## config.mk

```make
export PLATFORM = ihp-sg13g2
export DESIGN_NAME = booth_sequencer
export DESIGN_NICKNAME = d
export VERILOG_FILES = /design/src/rtl/booth_sequencer.sv
export SDC_FILE = /design/constraint.sdc
export NUM_CORES = 1
export LEC_CHECK = 0
export BUFFER_PORTS_ARGS = -buffer_cell sg13g2_buf_2
export CORE_MARGIN = 20
export CORE_UTILIZATION = 30
export CTS_BUF_LIST = sg13g2_buf_16
export DETAILED_ROUTE_END_ITERATION = 8
export SETUP_SLACK_MARGIN = 0.15
export SLEW_MARGIN = 20
export SYNTH_ARGS = -nofsm -noshare
export SYNTH_HDL_FRONTEND = slang
export SYNTH_SLANG_ARGS = --single-unit
export TNS_END_PERCENT = 50
```

## constraint.sdc

```tcl
create_clock -name clk -period 1.1 [get_ports clk]
set_input_delay 0.22 -clock clk [delete_from_list [all_inputs] [get_ports clk]]
set_output_delay 0.22 -clock clk [all_outputs]
set_load 0.1 [all_outputs]
```

## src/rtl/booth_sequencer.sv

```systemverilog
// booth_sequencer: control FSM sequencing a radix-2 Booth multiplier datapath (load, init, shift-add, capture)
module booth_sequencer #(
    parameter int NUM_ITER = 16,
    parameter int Width_CO = 5,
    parameter int TIMEOUT  = 4
) (
    input  logic                clk,
    input  logic                reset,
    input  logic                start,
    input  logic                abort,
    input  logic                done_ack,
    input  logic                count,
    output logic                ready,
    output logic                busy,
    output logic                done,
    output logic                error,
    output logic                load,
    output logic                enable_A,
    output logic                enable_B,
    output logic                load_PP,
    output logic                enable_PP,
    output logic                load_P,
    output logic [Width_CO-1:0] iter_cnt
);
    localparam int WW = $clog2(TIMEOUT + 1);
    typedef enum logic [2:0] {IDLE, LOAD, INIT, ITER, SYNC, CAPTURE, DONE} state_t;
    state_t              state_q, state_d;
    logic [Width_CO-1:0] iter_q, iter_d;
    logic [WW-1:0]       wait_q, wait_d;
    logic                error_q, error_d;
    logic                rst_q;
    always_comb begin
        state_d = state_q;
        iter_d  = iter_q;
        wait_d  = wait_q;
        error_d = error_q;
        case (state_q)
            IDLE:    state_d = (start && !abort && !rst_q) ? LOAD : IDLE;
            LOAD:    state_d = INIT;
            INIT: begin
                iter_d  = '0;
                state_d = ITER;
            end
            ITER: begin
                state_d = (iter_q == Width_CO'(NUM_ITER - 1)) ? SYNC : ITER;
                iter_d  = (iter_q == Width_CO'(NUM_ITER - 1)) ? iter_q : iter_q + 1'b1;
            end
            SYNC: begin
                wait_d = wait_q + 1'b1;
                if (count)
                    state_d = CAPTURE;
                else if (wait_q == WW'(TIMEOUT - 1)) begin
                    state_d = DONE;
                    error_d = 1'b1;
                end
            end
            CAPTURE: begin
                error_d = 1'b0;
                state_d = DONE;
            end
            DONE: begin
                if (done_ack) begin
                    state_d = IDLE;
                    error_d = 1'b0;
                    iter_d  = '0;
                    wait_d  = '0;
                end
            end
            default: state_d = IDLE;
        endcase
        // abort wins over every transition except from IDLE, where it only blocks start
        if (abort && state_q != IDLE) begin
            state_d = IDLE;
            iter_d  = '0;
            wait_d  = '0;
            error_d = 1'b0;
        end
    end
    always_ff @(posedge clk) begin
        if (reset) begin
            state_q <= IDLE;
            iter_q  <= '0;
            wait_q  <= '0;
            error_q <= 1'b0;
            rst_q   <= 1'b1;
        end else begin
            state_q <= state_d;
            iter_q  <= iter_d;
            wait_q  <= wait_d;
            error_q <= error_d;
            rst_q   <= 1'b0;
        end
    end
    // rst_q keeps ready low for the first IDLE cycle that still follows a reset edge
    assign ready     = state_q == IDLE && !rst_q;
    assign busy      = state_q inside {LOAD, INIT, ITER, SYNC, CAPTURE};
    assign done      = state_q == DONE;
    assign error     = error_q;
    assign load      = state_q == LOAD;
    assign enable_A  = state_q == LOAD;
    assign enable_B  = state_q == LOAD;
    assign load_PP   = state_q == INIT;
    assign enable_PP = state_q == INIT || state_q == ITER;
    assign load_P    = state_q == CAPTURE;
    assign iter_cnt  = iter_q;
endmodule
```

==> results of run 1 <==
## cells in the final DEF, fill, tap and decap left out, drive strengths merged
master / netlist / layout
and2: 5 / 5
a21oi: 11 / 11
nor4: 3 / 3
nand2b: 5 / 5
a21o: 3 / 3
nand3b: 3 / 3
tiehi: 1 / 13
nor2: 11 / 11
o21ai: 10 / 10
nor2b: 4 / 4
and3: 1 / 1
dfrbpq: 13 / 13
nand3: 4 / 4
buf: 5 / 37
or2: 1 / 1
a22oi: 4 / 4
inv: 6 / 7
or3: 1 / 1
nand2: 6 / 6
nor3: 5 / 5
or4: 1 / 1
## worst max-delay path, cell delays in order (launching register included)
cell      delay [ps]
dfrbpq_2         190
or3_1            200
nor2_2           110
buf_16           120
## metal layers
layer	track usage, %	routed length (um)	vias up
Metal5	0	0	-
Metal2	9.15	1580	372
Metal1	-	-	443
Metal3	6.21	1440	18
Metal4	0	80	0
## power by group
part,switching (uW),internal (uW)
registers,4.46,650
clock network,143,400
logic,130,95.9
## worst paths after layout
path / slack, ps / endpoint / start / depth (start not counted)
max: 130 / ready / state_q[0] / 3
min: 200 / rst_q / reset / 1
max reg2reg: 130 / iter_cnt[3] / state_q[0] / 5
min reg2reg: 300 / iter_cnt[4] / iter_cnt[4] / 2
## cell families after synthesis
family	count (synthesis)	synth area share, %
AOI/OAI and AO/OA	28	18.8
buffers and inverters	11	7.00
DFF	13	43.1
other	1	0.491
and+or+nand+nor	50	30.6
## sequential cells by signal, indices dropped and copies added, names as in the netlist
signal    cells
error         1
state_q       3
rst_q         1
wait_q        3
iter_cnt      5
## through the flow
step           hold slack (ps)  setup WS, ps
3_5_place_dp               287           138
6_report                   204           128
3_3_place_gp               286           160
4_1_cts                    196           122
5_1_grt                    197          74.3
2_1_floorplan              252         -56.5
## what timing repair did
item                                    in CTS  in global routing
hold buffers                                 0                  0
endpoints found under the setup margin      12                 18
gates resized for setup                      6                  5
endpoints found under the hold margin        0                  0
setup buffers                                8                  0
pin swaps                                    4                  7
## area by class of cell
class / instances / area [sq um]
clock buffer: 3 / 136
clock inverter: 1 / 5.44
fill: 273 / 2190
inverter: 6 / 36.3
multi-input combinational: 78 / 766
sequential: 13 / 651
tie: 13 / 94.3
timing repair buffer: 34 / 595
==> impl_metrics.toml, run 1 <==
[cells_and_area]
antenna_cells = 0
drive_gt1_share_pct = 32.4
finalNetCount = 155
fin_area_sq_mm = 0.00228
fin_cells = 148
final_util_pct = 51.1
syn_to_final_growth_pct = 54.7

[timing]
slew_headroom_pct = 90.7
rsz0062_at_grt = "true"
timing.final.hold_violations = 0
drv_fanout = 0
drv_slew = 0
tightest_slew_ps = 232
setup_tns_ps = 0
fin_skew_ps = 1.28
fmax_mhz = 1030
setup_viol = 0
min_period_over_period_pct = 88.4
fin_crit_ps = 972

[worst_setup_path]
critPathMaxFanout = 5
crit_path_start_kind = "register"
cp_data_arrival_time_ps = 750
path_class = "reg2out"
required_ps = 880
endpoint_kind = "output pin"

[logic_synthesis]
yosys_most_used_dff = "dfrbpq_1"
netlist_instances = 103
ys_top_cells_by_count = "13 x dfrbpq_1, 11 x nor2_1, 10 x a21oi_1, 10 x o21ai_1"
ys_seq_elements = 13
yosysMostFrequentCell = "dfrbpq_1"
mappedNetlistArea_sq_mm = 0.00148
synth_top_area_share_pct = 43.1
synth_seq_area_share_pct = 43.1
yosys_warnings = 1
synth_cell_types = 24
synth_area_leaders = "dfrbpq_1 43%, a21oi_1 6.1%, o21ai_1 6.1%, nor2_1 5.4%, buf_8 3.2%"
syn_avg_cell_area_sq_um = 14.3
yosys.area.top_type = "dfrbpq_1"

[grt]
grt_max_degree = 8
grt_pass1_vias = 823
grt_pass1_wl_um = 5000
grt_use_total_pct = 3.75
overflow = 0
antenna_found_initial = 0

[detailed_routing]
via_per_inst = 5.63
drcViolationCount = 0
dr.pass1.iters = 4
ant_nets = 0
wl_per_cell_um = 20.9
via_count = 833
wirelength_um = 3100
drt-initial-drc-count = 49

[pwr]
max-vdd-ir-drop_mv = 8.09
power_density_mw_per_mm2 = 624
p_leak_uw = 0.155
totalPowerFinal_uw = 1420

[placed_design]
place_inst = 136
hpwl_um = 2380
io_buffers = 20
gp_congestion = 0.528
placed_area_sq_mm = 0.00205

[cts]
cts_sinks = 13
clk_latency_ps = 120
numCtsBuffers = 3
clkSlewWorstSetupHoldPaths_ps = 20
htreeDepth = 1
cts_buffer_depth = 2
tritoncts = "done"
cts-root-buf = "buf_16"

[hold_path]
hold_path_class = "in2reg"

[floorplanning]
core_sq_mm = 0.00447
dieWidth_um = 110
nWellTaps = 0
ios = 21
initial_core_util_pct = 33.0
die-area_sq_mm = 0.0121
fp.dieH_um = 110
rows = 17

[flow_run]
maxCapViolations = 0

[run_status]
outcome = "finished clean"
(Power assumes the default switching activity.)
==> run 2, diff against run 1 <==
--- a/config.mk
+++ b/config.mk
@@ -6,10 +6,10 @@
 export NUM_CORES = 1
 export LEC_CHECK = 0
 export BUFFER_PORTS_ARGS = -buffer_cell sg13g2_buf_2
-export CORE_MARGIN = 20
-export CORE_UTILIZATION = 30
+export CORE_AREA = 20 20 83 86
 export CTS_BUF_LIST = sg13g2_buf_16
 export DETAILED_ROUTE_END_ITERATION = 8
+export DIE_AREA = 0 0 103 106
 export SETUP_SLACK_MARGIN = 0.15
 export SLEW_MARGIN = 20
 export SYNTH_ARGS = -nofsm -noshare
==> impl_metrics.toml, run 2 (synthesized netlist as in run 1, its figures left out) <==
[run_status]
outcome = "finished clean"

[detailed_routing]
ant_nets = 0
drt-initial-drc-count = 102
drcViolationCount = 0
wl_per_cell_um = 21.1
dr.pass1.iters = 4
wirelength_um = 3170
via_per_inst = 5.58
via_count = 837

[worst_setup_path]
path_class = "reg2out"
cpMaxStageDelayCell = "dfrbpq_2"
cp_data_arrival_time_ps = 750
critPathMaxFanout = 4
endpoint_kind = "output pin"
crit_path_start_kind = "register"
slowest_delay_ps = 190
path_cells = "buf_2 -> nand2b_1 -> nor2_2 -> buf_16"
critPathTopFamily = "simple AND/OR/NAND/NOR gates"
critPathBufInv = 2
required_ps = 880

[pwr]
p_leak_uw = 0.114
comb_power_share_pct = 16.5
p_clk_share_pct = 37.5
totalPowerFinal_uw = 1420
p_int_uw = 1150
p_sw_uw = 269
max-vdd-ir-drop_mv = 2.91
seq_power_share_pct = 46.0
swShare_pct = 18.9
power_density_mw_per_mm2 = 615

[cts]
cts_sinks = 13
clk_latency_ps = 120
htreeDepth = 1
cts_buffer_depth = 2
cts_hold_buf = 0
cts-root-buf = "buf_16"
clkSlewWorstSetupHoldPaths_ps = 20
tritoncts = "done"
numCtsBuffers = 3

[cells_and_area]
finalNetCount = 157
layout_commonest_cell = "buf_2"
antenna_cells = 0
drive_gt1_share_pct = 32.0
final_cell_mix = "15 x buf_2, 13 x tiehi, 11 x buf_16, 11 x buf_1"
final_util_pct = 61.3
syn_to_final_growth_pct = 56.6
largest_reg_flops = 5

[timing]
drv_fanout = 0
tightest_slew_ps = 228
setup_tns_ps = 0
fmax_mhz = 1030
min_period_over_period_pct = 88.2
drv_slew = 0
fin_skew_ps = 0.929
slew_headroom_pct = 90.9
fin_crit_ps = 970
timing.final.hold_violations = 0
final.setup.worst_slack_ps = 130
rsz0062_at_grt = "true"
setup_viol = 0

[grt]
grt_pass1_vias = 812
grt_pass1_wl_um = 4980
grt_max_degree = 9
overflow = 0
antenna_found_initial = 0
grt_use_total_pct = 4.17

[placed_design]
hpwl_um = 2310
preCtsSetupSlack_ps = 135
io_buffers = 20
gp_congestion = 0.486

[floorplanning]
ios = 21
rows = 16
fp.dieH_um = 106
core_sq_mm = 0.00377
die-area_sq_mm = 0.0109
nWellTaps = 0
dieWidth_um = 103
initial_core_util_pct = 39.1

[hold_path]
hold_path_class = "in2reg"

[flow_run]
maxCapViolations = 0
-- run 2: cell type report --
| cell class | instances | area (sq um) |
|---|---|---|
| clock inverter | 1 | 5.44 |
| fill | 198 | 1460 |
| timing repair buffer | 36 | 626 |
| clock buffer | 3 | 136 |
| sequential | 13 | 651 |
| inverter | 6 | 38.1 |
| multi-input combinational | 78 | 762 |
| tie | 13 | 94.3 |
-- run 2: metrics by stage --
step	hold slack (ps)	instances	area, sq um
5_1_grt	201	150	2310
6_report	206	150	2310
2_1_floorplan	252	115	1630
3_5_place_dp	291	136	2060
3_3_place_gp	284	136	2060
4_1_cts	199	148	2270
-- run 2: path summary, 6_finish.rpt --
check | startpoint | end | slack, ps | cells past startpoint
setup / recovery | state_q[0] | done | 130 | 4
hold reg to reg | error | error | 300 | 2
hold / removal | reset | rst_q | 210 | 1
setup reg to reg | state_q[1] | state_q[1] | 150 | 6
-- run 2: layer usage --
layer / track usage (%) / wire length, um / up-vias / part of all wire (%)
Metal5: 0 / 0 / - / 0
Metal4: 0 / 36 / 0 / 1.1
Metal3: 6.19 / 1290 / 8 / 41
Metal2: 11.3 / 1840 / 379 / 58
Metal1: - / - / 450 / -
-- run 2: what timing repair did --
item	4_1_cts	5_1_grt
setup endpoints to repair	9	20
gates resized for setup	6	5
setup buffers	8	2
pin swaps	5	6
-- run 2: power by group through the flow --
stage               Clock, uW  Sequential (uW)  Combinational [uW]
finish                    534              655                 234
global route              568              655                 246
CTS                       549              655                 226
detailed placement          0              661                 216
global placement            0              661                 215
floorplan                   0              659                 127
==> run 3, diff against run 2 <==
--- a/config.mk
+++ b/config.mk
@@ -7,7 +7,6 @@
 export LEC_CHECK = 0
 export BUFFER_PORTS_ARGS = -buffer_cell sg13g2_buf_2
 export CORE_AREA = 20 20 83 86
-export CTS_BUF_LIST = sg13g2_buf_16
 export DETAILED_ROUTE_END_ITERATION = 8
 export DIE_AREA = 0 0 103 106
 export SETUP_SLACK_MARGIN = 0.15
==> impl_metrics.toml, run 3 (synthesized netlist as in run 1, its figures left out) <==
[timing]
slew_headroom_pct = 90.9
fin_crit_ps = 1050
drv_fanout = 0
fin_skew_ps = 5.45
drv_slew = 0
final.setup.worst_slack_ps = 45.4
tightest_slew_ps = 228
setup_viol = 0
setup_tns_ps = 0
timing.final.hold_violations = 0
fmax_mhz = 948
rsz0062_at_grt = "true"
min_period_over_period_pct = 95.9

[grt]
grt_max_degree = 9
grt_use_total_pct = 4.21
overflow = 0
antenna_found_initial = 0
grt_pass1_vias = 825
grt_pass1_wl_um = 5030

[detailed_routing]
via_per_inst = 5.70
metal2Wirelength_um = 1890
route.metal4.wl_um = 105
dr.pass1.iters = 4
drt-initial-drc-count = 97
via_count = 860
wl_metal3_um = 1340
ant_nets = 0
wl_per_cell_um = 22.1
drcViolationCount = 0
wirelength_um = 3330

[run_status]
outcome = "finished clean"

[worst_setup_path]
crit_path_start_kind = "register"
cp_data_arrival_time_ps = 830
path_class = "reg2out"
r2r_start = "state_q[2]"
timing.rr.end = "iter_cnt[3]"
required_ps = 880
r2r_slack_ps = 80
r2r.worst_path.cells = 5
endpoint_kind = "output pin"
critPathMaxFanout = 6

[cells_and_area]
drive_gt1_share_pct = 37.1
final_cell_mix = "18 x buf_2, 13 x tiehi, 10 x o21ai_1, 9 x buf_16, 9 x buf_1"
layout_commonest_cell = "buf_2"
syn_to_final_growth_pct = 56.4
fin_cells = 151
largest_reg_flops = 5
antenna_cells = 0
finalNetCount = 158

[floorplanning]
nWellTaps = 0
rows = 16
initial_core_util_pct = 39.1
core_sq_mm = 0.00377
ios = 21
die-area_sq_mm = 0.0109
fp.dieH_um = 106
dieWidth_um = 103

[hold_path]
hold_end = "rst_q"
hold_path_class = "in2reg"
hold_start = "reset"
hold_depth = 1

[pwr]
comb_power_share_pct = 23.9
p_sw_uw = 239
p_leak_uw = 0.111
seq_power_share_pct = 61.2
swShare_pct = 22.7
max-vdd-ir-drop_mv = 2.91
p_int_uw = 816
p_clk_share_pct = 14.9
power_density_mw_per_mm2 = 457

[cts]
clk_latency_ps = 180
cts_sinks = 13
clkSlewWorstSetupHoldPaths_ps = 80
tritoncts = "done"
numCtsBuffers = 3
htreeDepth = 1
cts-root-buf = "buf_2"
cts_hold_buf = 0
cts_buffer_depth = 2

[placed_design]
preCtsSetupSlack_ps = 135
io_buffers = 20
place_inst = 136
gp_congestion = 0.486
hpwl_um = 2310

[flow_run]
maxCapViolations = 0
[run 3: final cells by class]
type                            instances  area, sq um
Sequential cell                        13          651
Multi-Input combinational cell         78          787
Inverter                                6         39.9
Clock inverter                          1         5.44
Timing Repair Buffer                   37          704
Clock buffer                            3         27.2
Tie cell                               13         94.3
Fill cell                             211         1460
[run 3: repair_timing]
item | CTS | global route
gates resized for setup | 6 | 18
setup buffers | 8 | 3
pin swaps | 5 | 20
setup endpoints to repair | 12 | 21
[run 3: how the worst max path moves through the flow]
stage          startpoint        to  slack [ps]  cells past startpoint
3_5_place_dp   state_q[1]     error         130                      5
2_1_floorplan  state_q[0]  enable_B         -60                      4
4_1_cts        state_q[2]     ready          40                      3
5_1_grt        state_q[2]      done         -10                      4
3_3_place_gp   state_q[1]     error         170                      5
6_report       state_q[2]      done          50                      4
[run 3: through the flow]
step / instance area (sq um) / hold WS [ps] / total power, uW / util, %
after global placement: 2060 / 284 / 876 / 54.5
after CTS: 2160 / 130 / 1040 / 57.4
final: 2310 / 144 / 1050 / 61.2
after global routing: 2310 / 128 / 1090 / 61.2
after detailed placement: 2060 / 291 / 876 / 54.5
after floorplan: 1630 / 252 / 786 / -
[run 3: worst max-delay path: stages, from the launching register on]
cell	delay [ps]
dfrbpq_2	240
buf_2	100
nand2b_1	80
nor2_2	110
buf_16	120
[run 3: routing by layer]
layer | vias to the layer above | global-route usage [%] | part of all wire [%]
Metal1 | 450 | - | -
Metal2 | 386 | 11.1 | 57
Metal3 | 24 | 6.22 | 40
Metal4 | 0 | 0.322 | 3.1
Metal5 | - | 0 | 0
[run 3: power groups by stage]
stage,logic [uW],clock network [uW],registers (uW)
2_1_floorplan,127,0,659
3_3_place_gp,215,0,661
6_report,252,158,646
3_5_place_dp,216,0,661
5_1_grt,264,180,644
4_1_cts,228,166,644
